`src/rtl/tt_bin_clock_pkg.sv`:
```
// tt_bin_clock_pkg: shared state encoding and default timing for the binary clock front panel.
package tt_bin_clock_pkg;
  typedef enum logic [1:0] {
    RUN     = 2'd0,
    SET_HR  = 2'd1,
    SET_MIN = 2'd2,
    SET_SEC = 2'd3
  } state_e;
  localparam int DEF_DEB_CYCLES    = 4;
  localparam int DEF_REPEAT_DELAY  = 50;
  localparam int DEF_REPEAT_PERIOD = 20;
  localparam int DEF_IDLE_TIMEOUT  = 1000;
  // Mode walks the fields in encoding order and wraps SET_SEC back to RUN.
  function automatic state_e next_field(input state_e s);
    return state_e'(s + 2'd1);
  endfunction
endpackage

```
`src/rtl/tt_btn_debounce.sv`:
```
// tt_btn_debounce: 2-FF synchroniser plus counter debounce with a one-cycle press event.
module tt_btn_debounce #(
  parameter int DEB_CYCLES = 4
) (
  input  logic clk_i,
  input  logic reset_ni,
  input  logic btn_i,
  output logic level_o,
  output logic press_o
);
  localparam int CW = $clog2(DEB_CYCLES + 1);
  localparam logic [CW-1:0] LAST = CW'(DEB_CYCLES - 1);
  logic r_s1, r_s2, r_deb, r_press;
  logic [CW-1:0] r_cnt;
  logic w_flip;
  assign w_flip = (r_s2 != r_deb) && (r_cnt == LAST);
  always_ff @(posedge clk_i or negedge reset_ni) begin
    if (!reset_ni) begin
      r_s1    <= 1'b0;
      r_s2    <= 1'b0;
      r_deb   <= 1'b0;
      r_press <= 1'b0;
      r_cnt   <= '0;
    end else begin
      r_s1    <= btn_i;
      r_s2    <= r_s1;
      r_cnt   <= (r_s2 == r_deb || w_flip) ? '0 : r_cnt + 1'b1;
      r_deb   <= w_flip ? r_s2 : r_deb;
      r_press <= w_flip & r_s2;
    end
  end
  assign level_o = r_deb;
  assign press_o = r_press;
endmodule

```
`src/rtl/tt_bin_clock_set_ctrl.sv`:
```
// tt_bin_clock_set_ctrl: front-panel field-select FSM with debounced buttons and hold-to-repeat stepping.
module tt_bin_clock_set_ctrl
  import tt_bin_clock_pkg::*;
#(
  parameter int DEB_CYCLES    = DEF_DEB_CYCLES,
  parameter int REPEAT_DELAY  = DEF_REPEAT_DELAY,
  parameter int REPEAT_PERIOD = DEF_REPEAT_PERIOD,
  parameter int IDLE_TIMEOUT  = DEF_IDLE_TIMEOUT
) (
  input  logic clk_i,
  input  logic reset_ni,
  input  logic btn_mode_i,
  input  logic btn_up_i,
  input  logic btn_down_i,
  output logic time_set_o,
  output logic hour_sel_o,
  output logic minute_sel_o,
  output logic seconds_sel_o,
  output logic step_o,
  output logic dir_o
);
  localparam int RMAX = (REPEAT_DELAY > REPEAT_PERIOD) ? REPEAT_DELAY : REPEAT_PERIOD;
  localparam int RW = $clog2(RMAX + 1);
  localparam int IW = $clog2(IDLE_TIMEOUT + 1);
  localparam logic [RW-1:0] R_DLY = RW'(REPEAT_DELAY - 1);
  localparam logic [RW-1:0] R_PER = RW'(REPEAT_PERIOD - 1);
  localparam logic [IW-1:0] I_MAX = IW'(IDLE_TIMEOUT);
  logic w_mode, w_up, w_dn, w_mode_p, w_up_p, w_dn_p;
  tt_btn_debounce #(.DEB_CYCLES(DEB_CYCLES)) u_mode (
    .clk_i(clk_i), .reset_ni(reset_ni), .btn_i(btn_mode_i), .level_o(w_mode), .press_o(w_mode_p));
  tt_btn_debounce #(.DEB_CYCLES(DEB_CYCLES)) u_up (
    .clk_i(clk_i), .reset_ni(reset_ni), .btn_i(btn_up_i), .level_o(w_up), .press_o(w_up_p));
  tt_btn_debounce #(.DEB_CYCLES(DEB_CYCLES)) u_dn (
    .clk_i(clk_i), .reset_ni(reset_ni), .btn_i(btn_down_i), .level_o(w_dn), .press_o(w_dn_p));
  state_e r_state;
  logic r_time_set, r_hr, r_min, r_sec, r_step, r_dir;
  logic r_blk_up, r_blk_dn, r_h, r_first;
  logic [RW-1:0] r_rep;
  logic [IW-1:0] r_idle;
  logic w_set, w_tout, w_stop, w_h, w_step, w_busy;
  state_e w_nxt;
  assign w_set  = r_state != RUN;
  assign w_tout = w_set && r_idle == I_MAX;
  assign w_stop = w_mode_p | w_tout;
  assign w_nxt  = w_mode_p ? next_field(r_state) : (w_tout ? RUN : r_state);
  // A button that was down in RUN or across a mode press stays blocked until released.
  assign w_h    = w_set & (w_up ^ w_dn) & ~(w_up ? r_blk_up : r_blk_dn) & ~w_stop;
  assign w_step = w_h & (~r_h | r_rep == (r_first ? R_DLY : R_PER));
  assign w_busy = w_up_p | w_dn_p | w_mode_p | w_mode | (w_up & ~r_blk_up) | (w_dn & ~r_blk_dn);
  always_ff @(posedge clk_i or negedge reset_ni) begin
    if (!reset_ni) begin
      r_state    <= RUN;
      r_time_set <= 1'b0;
      r_hr       <= 1'b0;
      r_min      <= 1'b0;
      r_sec      <= 1'b0;
      r_step     <= 1'b0;
      r_dir      <= 1'b0;
      r_blk_up   <= 1'b0;
      r_blk_dn   <= 1'b0;
      r_h        <= 1'b0;
      r_first    <= 1'b1;
      r_rep      <= '0;
      r_idle     <= '0;
    end else begin
      r_state    <= w_nxt;
      r_time_set <= w_nxt != RUN;
      r_hr       <= w_nxt == SET_HR;
      r_min      <= w_nxt == SET_MIN;
      r_sec      <= w_nxt == SET_SEC;
      r_idle     <= (w_nxt == RUN || w_busy) ? '0 : (r_idle == I_MAX ? r_idle : r_idle + 1'b1);
      r_blk_up   <= w_up & (r_blk_up | ~w_set | w_stop);
      r_blk_dn   <= w_dn & (r_blk_dn | ~w_set | w_stop);
      r_h        <= w_h;
      r_rep      <= (!w_h || w_step) ? '0 : r_rep + 1'b1;
      r_first    <= (!w_h || !r_h) ? 1'b1 : (w_step ? 1'b0 : r_first);
      r_step     <= w_step;
      r_dir      <= w_step ? w_up : r_dir;
    end
  end
  assign time_set_o    = r_time_set;
  assign hour_sel_o    = r_hr;
  assign minute_sel_o  = r_min;
  assign seconds_sel_o = r_sec;
  assign step_o        = r_step;
  assign dir_o         = r_dir;
endmodule
```
`config.mk`:
```
export PLATFORM = ihp-sg13g2
export DESIGN_NAME = tt_bin_clock_set_ctrl
export DESIGN_NICKNAME = d
export VERILOG_FILES = /design/src/rtl/tt_bin_clock_pkg.sv /design/src/rtl/tt_btn_debounce.sv /design/src/rtl/tt_bin_clock_set_ctrl.sv
export SDC_FILE = /design/constraint.sdc
export NUM_CORES = 1
export LEC_CHECK = 0
export BUFFER_PORTS_ARGS = -buffer_cell sg13g2_buf_2
export CAP_MARGIN = 25
export CORE_UTILIZATION = 58
export CTS_CLUSTER_DIAMETER = 200
export DETAILED_ROUTE_END_ITERATION = 6
export PLACE_DENSITY = 0.8
export SLEW_MARGIN = 40
export SYNTH_ARGS = -nofsm -noshare
export SYNTH_HDL_FRONTEND = slang
export SYNTH_HIERARCHICAL = 1
export SYNTH_SLANG_ARGS = --single-unit
```
`constraint.sdc`:
```
create_clock -name clk_i -period 1.3 [get_ports clk_i]
set_input_delay 0.13 -clock clk_i [delete_from_list [all_inputs] [get_ports clk_i]]
set_output_delay 0.13 -clock clk_i [all_outputs]
set_load 0.005 [all_outputs]
```
==> results.md, run 1 <==
* WL Metal2 at 2500 µm
* Tightest Pin Transition at 0.263 ns
* DIE HEIGHT at 114 µm
* Global route overflow at 0
* Critical Path Max Stage Delay at 0.26 ns
* Core area at 0.00595 mm²
* Routed Metal4 length at 35 µm
* First-pass DRT Iterations at 4
* Worst skew pair latency at 0.23 ns
* Pint at 3.00 mW
* Metal3 WL at 1820 µm
* Max-cap viol count at 0
* Die W at 114 µm
* Pin count of the biggest net entering global routing at 9
* Setup-failing EPs final at 0
* DR vias at 1254
* Final GP Congestion at 0.462
* Placed insts at 195
* Max Transition Viols Final at 0
* Seq pwr share at 69.3%
* Max-fanout violation count at 0
* Ranking of synthesized cells by area: dfrbpq_1 (66%), xnor2_1 (6.0%), nor2_1 (5.2%), mux2_1 (2.5%), inv_1 (2.2%)
* Critical Path AT at 1.31 ns
* WS Path Type: flop to flop
* Post-Layout Cell Count at 218
* Initial core utilization at 61.5%
* Skew final at 0.00557 ns
* Num CTS Buffers at 9
* Vias in the first global route at 1297
* Combinational share of power at 14.9%
* DR WL/cell at 19.9 µm
* Crit path required time at 1.41 ns
* Leakage at 141 nW
* Status: complete, no violations
* Crit start category: flop
* Number of synthesis warnings at 6
* Count leader, synth: dfrbpq_1
* Switching Share at 20.0%
* Synth Cell Area at 0.00366 mm²
* Commonest cells in the netlist: dfrbpq_1 (49), nor2_1 (26), inv_1 (15), xnor2_1 (15), nand2_1 (9)
* Final Hold Viols at 0
* Hold Path Class: input port to async pin
* Clock root cell: buf_4
* Power per Cell Area at 925 mW/mm²
* CTS Sinks at 49
* Top_reg_cell synth: dfrbpq_1
* Layout area overhead at 11.0%
* Drc violations at 0
* CP max FO at 6
* CTS tree: done
* Worst VDD drop at 5840 µV
* Clock share of power at 15.8%
* Die Area at 0.0131 mm²
* Top cell type's share of synthesized area at 65.6%
* H-Tree Depth at 3
* Final wirelength at 4350 µm
* Area of placed instances at 0.00381 mm²
* Yosys top cell by area: dfrbpq_1
* Cell Rows at 20
* Share of layout cells above drive strength 1 at 11.0%
* Detailed Route Iter0 Violations at 67
* Post-synthesis register bit count at 49
* First-pass GRT wire length at 7350 µm
* Num ports at 11
* RSZ-0062 raised after global routing: true
* Seq/Total Area, Yosys at 65.6%
* Final period utilization at 91.9%
* ANT cells at 0
* Hpwl dp at 3280 µm
* Fmax at 837 MHz
* Avg Vias per Cell at 5.75
* Post-route cell area at 0.00406 mm²
* CP Cell Sequence: nor2b_1, nand2_1, a221oi_1, nor2b_2, mux2_1
* Slew HR at 89.5%
* Kind of end point of the critical path: flop
* Routed Antenna Nets at 0
* Switching power total at 0.751 mW
* Tap cells at 0
* Post-Synthesis Cells at 176
* CTS clock-pin slew for the worst setup and hold paths at 0.05 ns
* Clock period minus worst slack at 1.19 ns
* All-Layer GR Usage at 5.15%
* Syn nets at 181
* Critical-path top delay cell: a221oi_1
* Clk buf depth at 2
* IO buf count at 10
* Top sig layer: Metal4
* Post-synth cell types at 26
* Antenna violations before repair at 0
* Syn Area/Cell at 20.8 µm²
* Nets@finish at 218
registers in the layout (all words and copies together) (netlist names), 2 cells and up:
| register | count |
|---|---|
| r_idle | 10 |
| r_rep | 6 |
| r_state | 2 |
| u_dn/r_cnt | 3 |
| u_mode/r_cnt | 3 |
| u_up/r_cnt | 3 |
power groups by stage:
stage | clock, mW | combinational (mW) | sequential, mW
after floorplan | 0 | 0.381 | 2.59
after global routing | 0.667 | 0.638 | 2.63
after detailed placement | 0 | 0.541 | 2.63
after CTS | 0.610 | 0.549 | 2.60
final | 0.592 | 0.559 | 2.60
after global placement | 0 | 0.509 | 2.62
critical path: cells and delay by family (launching register included):
family / cells / cell delay (ns)
DFF: 1 / 0.24
muxes: 1 / 0.17
AOI/OAI and AO/OA: 1 / 0.26
and+or+nand+nor: 3 / 0.42
logic make-up (layout without fill, tap and decap cells):
family | after synthesis | after routing | share of synthesized area [%]
AO/OA/AOI/OAI | 12 | 12 | 3.22
XOR/XNOR | 20 | 20 | 7.94
buffers and inverters | 16 | 58 | 2.48
AND/OR/NAND/NOR | 74 | 74 | 18.3
multiplexers | 5 | 5 | 2.48
flip-flops | 49 | 49 | 65.6
cell type report:
cell class / count / area (µm²)
inverters: 15 / 81.6
fillers: 254 / 1890
multi-input cells: 111 / 1170
clock inverters: 7 / 38.1
flip-flops and latches: 49 / 2400
repair buffers: 27 / 243
clock buffers: 9 / 131
worst paths after layout:
path,to,depth (start not counted),startpoint,slack [ns]
max,dir_o$_DFFE_PN0P_,5,u_up/level_o$_DFFE_PN0P_,0.11
min,u_up/r_s2$_DFF_PN0_,1,reset_ni,0.14
max reg2reg,dir_o$_DFFE_PN0P_,5,u_up/level_o$_DFFE_PN0P_,0.11
min reg2reg,u_up/r_s2$_DFF_PN0_,0,u_up/r_s1$_DFF_PN0_,0.20
max in group asynchronous,r_idle[5]$_DFF_PN0_,3,reset_ni,0.79
min in group clk_i,u_up/r_s2$_DFF_PN0_,0,u_up/r_s1$_DFF_PN0_,0.20
through the flow:
step	total power, mW	setup slack (ns)	utilization (%)	TNS, ns	hold slack (ns)
floorplan	2.98	0.279	-	0	0.162
global placement	3.13	0.171	64.1	0	0.185
detailed placement	3.17	0.120	64.1	0	0.187
CTS	3.76	0.109	67.7	0	0.138
global route	3.93	-0.00773	68.2	-0.00773	0.127
finish	3.75	0.106	68.2	0	0.138
metal layers:
metal   vias up  global-route usage (%)
Metal1      693                       -
Metal2      553                    14.0
Metal3        8                    7.43
Metal4        0                       0
Metal5        -                       0
cell usage in the layout (no fill, tap or decap), drive strengths merged, types with 6 or more instances in the layout:
| master | n |
|---|---|
| nor2b | 7 |
| buf | 33 |
| nor2 | 27 |
| nor3 | 7 |
| xnor2 | 15 |
| a21oi | 6 |
| nand2 | 9 |
| dfrbpq | 49 |
| inv | 22 |
timing repair:
action / in CTS / in global routing
resized for setup: 0 / 0
setup buffers: 0 / 4
hold buffers: 3 / 0
endpoints found under the setup margin: 0 / 4
hold endpoints to repair: 3 / 0
Power figures use the tool's default switching activity.
==> run 2, diff against run 1 <==
--- a/config.mk
+++ b/config.mk
@@ -5,12 +5,14 @@
 export SDC_FILE = /design/constraint.sdc
 export NUM_CORES = 1
 export LEC_CHECK = 0
-export BUFFER_PORTS_ARGS = -buffer_cell sg13g2_buf_2
 export CAP_MARGIN = 25
-export CORE_UTILIZATION = 58
+export CORE_UTILIZATION = 60
 export CTS_CLUSTER_DIAMETER = 200
 export DETAILED_ROUTE_END_ITERATION = 6
+export DONT_BUFFER_PORTS = 1
+export HOLD_SLACK_MARGIN = 0.15
 export PLACE_DENSITY = 0.8
+export RECOVER_POWER = 100
 export SLEW_MARGIN = 40
 export SYNTH_ARGS = -nofsm -noshare
 export SYNTH_HDL_FRONTEND = slang
==> run 2 against run 1 <==
Net effect: the flow now finishes with violations (max-fanout violations); critical path depth rose by 1; cell area shrank 3.8%; final cell count fell by 9.2%.
==> results.md, run 2 (same netlist as run 1, synthesis figures left out) <==
* Switching power total at 0.752 mW (about the same)
* Clock period minus worst slack at 1.20 ns (+0.00787 ns)
* Worst VDD drop at 5050 µV (-14%)
* ANT cells at 0 (unchanged)
* Nets@finish at 198 (-9.2%)
* RSZ-0062 raised after global routing: false
* Switching Share at 20.3% (+0.24 points)
* Crit start category: flop
* Final period utilization at 92.5% (+0.61 points)
* Max-fanout violation count at 1 (+1)
* DR WL/cell at 22.1 µm (+11%)
* Violated checks: max-fanout violations
* Area occupied by registers at 0.00240 mm² (unchanged)
* Num CTS Buffers at 9 (unchanged)
* Antenna violations before repair at 0 (unchanged)
* Routed Metal4 length at 104 µm (+200%)
* First-pass GRT wire length at 7250 µm (-1.4%)
* Final GP Congestion at 0.457 (-1.0%)
* Crit path required time at 1.42 ns (about the same)
* Num ports at 11 (unchanged)
* Critical Path AT at 1.32 ns (about the same)
* Vias in the first global route at 1279 (-1.4%)
* Metal3 WL at 1810 µm (-0.55%)
* CP Cell Sequence: nand4_1, nor4_2, a221oi_1, buf_2, nor2b_2, mux2_1
* Critical-path top delay cell: dfrbpq_1
* CP max FO at 4 (-2)
* Max Transition Viols Final at 0 (unchanged)
* Fillers at 281 (+11%)
* WL Metal2 at 2470 µm (-1.2%)
* Fmax at 832 MHz (-0.66%)
* Total power at 3.71 mW (-1.2%)
* Leakage at 141 nW (+0.12%)
* CTS clock-pin slew for the worst setup and hold paths at 0.05 ns (about the same)
* Hold Worst Slack at 0.199 ns (+0.0607 ns)
* Most frequent cells in the layout: dfrbpq_1 (49), nor2_1 (26), inv_1 (22)
* Kind of end point of the critical path: flop
* Status: finished, violations left
* Max-cap viol count at 0 (unchanged)
* Final Hold Viols at 0 (unchanged)
* Die Area at 0.0128 mm² (-2.3%)
* Largest registers: r_idle x10, r_rep x6
* Final wirelength at 4380 µm (+0.67%)
* Clock root cell: buf_4
* Setup TNS Final at 0 ns (unchanged)
* Combinational share of power at 13.3% (-1.6 points)
* Drc violations at 0 (unchanged)
* Initial core utilization at 62.2% (+0.76 points)
* Slew HR at 74.3% (-15 points)
* Routed Antenna Nets at 0 (unchanged)
* Tap cells at 0 (unchanged)
* Seq pwr share at 70.6% (+1.3 points)
* Tightest Pin Transition at 0.645 ns (+0.382 ns)
* CTS Sinks at 49 (unchanged)
* Core area at 0.00588 mm² (-1.2%)
* H-Tree Depth at 3 (unchanged)
* First-pass DRT Iterations at 4 (unchanged)
* PostCTS Resize Cnt at 0 (unchanged)
* Area of the multi-input gates at 0.00117 mm² (unchanged)
* DR vias at 1221 (-2.6%)
* All-Layer GR Usage at 5.26% (+0.11 points)
* IO buf count at 0 (-10)
* Power per Cell Area at 949 mW/mm² (+2.7%)
* Global route overflow at 0 (unchanged)
* Layout area overhead at 6.85%
* Pint at 2.96 mW (-1.5%)
* Skew final at 0.00362 ns (-0.00195 ns)
* WS Path Type: flop to flop
* CTS tree: done
* Pin count of the biggest net entering global routing at 50 (+41)
* Commonest non-fill, non-tap cell in the layout: dfrbpq_1
* Worst skew pair latency at 0.23 ns (about the same)
* Largest Register: r_idle
* Setup-failing EPs final at 0 (unchanged)
* Share of layout cells above drive strength 1 at 7.58% (-3.4 points)
* Clk buf depth at 2 (unchanged)
* DIE HEIGHT at 113 µm (-1.2%)
* Detailed Route Iter0 Violations at 45 (-33%)
* Number of flip-flops in the largest register at 10 (unchanged)
* Hold Path Class: flop to flop
* Avg Vias per Cell at 6.17 (+7.2%)
* Critical Path Max Stage Delay at 0.23 ns (-0.03 ns)
* Clock share of power at 16.1% (+0.3 points)
* Die W at 113 µm (-1.2%)
* Cell Rows at 20 (unchanged)
* Hpwl dp at 2890 µm (-12%)
==> run 2: worst max-delay path, delay by kind of cell (launching register included) <==
kind	cells	cell delay, ns
buffers and inverters	1	0.12
and+or+nand+nor	3	0.48
AOI/OAI and AO/OA	1	0.12
muxes	1	0.13
DFF	1	0.23
==> run 2: final cells by class <==
type	instances	area share (%)
multi-input combinational	111	29.9
sequential	49	61.4
clock buffer	9	3.34
inverter	15	2.09
clock inverter	7	0.975
timing repair buffer	7	2.32
==> run 2: power by group through the flow <==
| stage | Combinational, mW | Clock, mW | Sequential [mW] |
|---|---|---|---|
| floorplan | 0.381 | 0 | 2.59 |
| CTS | 0.459 | 0.614 | 2.62 |
| finish | 0.494 | 0.598 | 2.62 |
| global route | 0.556 | 0.673 | 2.64 |
| global placement | 0.424 | 0 | 2.63 |
| detailed placement | 0.449 | 0 | 2.65 |
==> run 2: path summary, 6_finish.rpt <==
check / start / endpoint / slack, ns / cells after the start
max reg2reg: r_idle[5]$_DFF_PN0_ / dir_o$_DFFE_PN0P_ / 0.1 / 6
max: r_idle[5]$_DFF_PN0_ / dir_o$_DFFE_PN0P_ / 0.1 / 6
min in group asynchronous: reset_ni / u_up/r_s1$_DFF_PN0_ / 1.02 / 2
max in group asynchronous: reset_ni / r_idle[1]$_DFF_PN0_ / 0.24 / 2
min: u_dn/r_s1$_DFF_PN0_ / u_dn/r_s2$_DFF_PN0_ / 0.20 / 0
min reg2reg: u_dn/r_s1$_DFF_PN0_ / u_dn/r_s2$_DFF_PN0_ / 0.20 / 0
==> run 2: stage by stage <==
stage / cell area [µm²] / setup slack, ns / instances / util, %
finish: 3910 / 0.0977 / 198 / 66.5
global route: 3910 / 0.00774 / 198 / 66.5
CTS: 3870 / 0.0868 / 195 / 65.9
detailed placement: 3660 / 0.106 / 176 / 62.2
global placement: 3660 / 0.126 / 176 / 62.2
floorplan: 3660 / 0.279 / 176 / -
==> run 2: routing by layer <==
layer	GRT usage [%]	share of wire [%]	vias up
Metal5	0	0	-
Metal4	0	2.4	0
Metal3	7.82	41	24
Metal2	14.0	56	543
Metal1	-	-	654
==> run 2: what timing repair did <==
item | CTS | global route
setup endpoints to repair | 0 | 7
setup buffers | 0 | 1
hold buffers | 3 | 2
hold endpoints to repair | 52 | 49
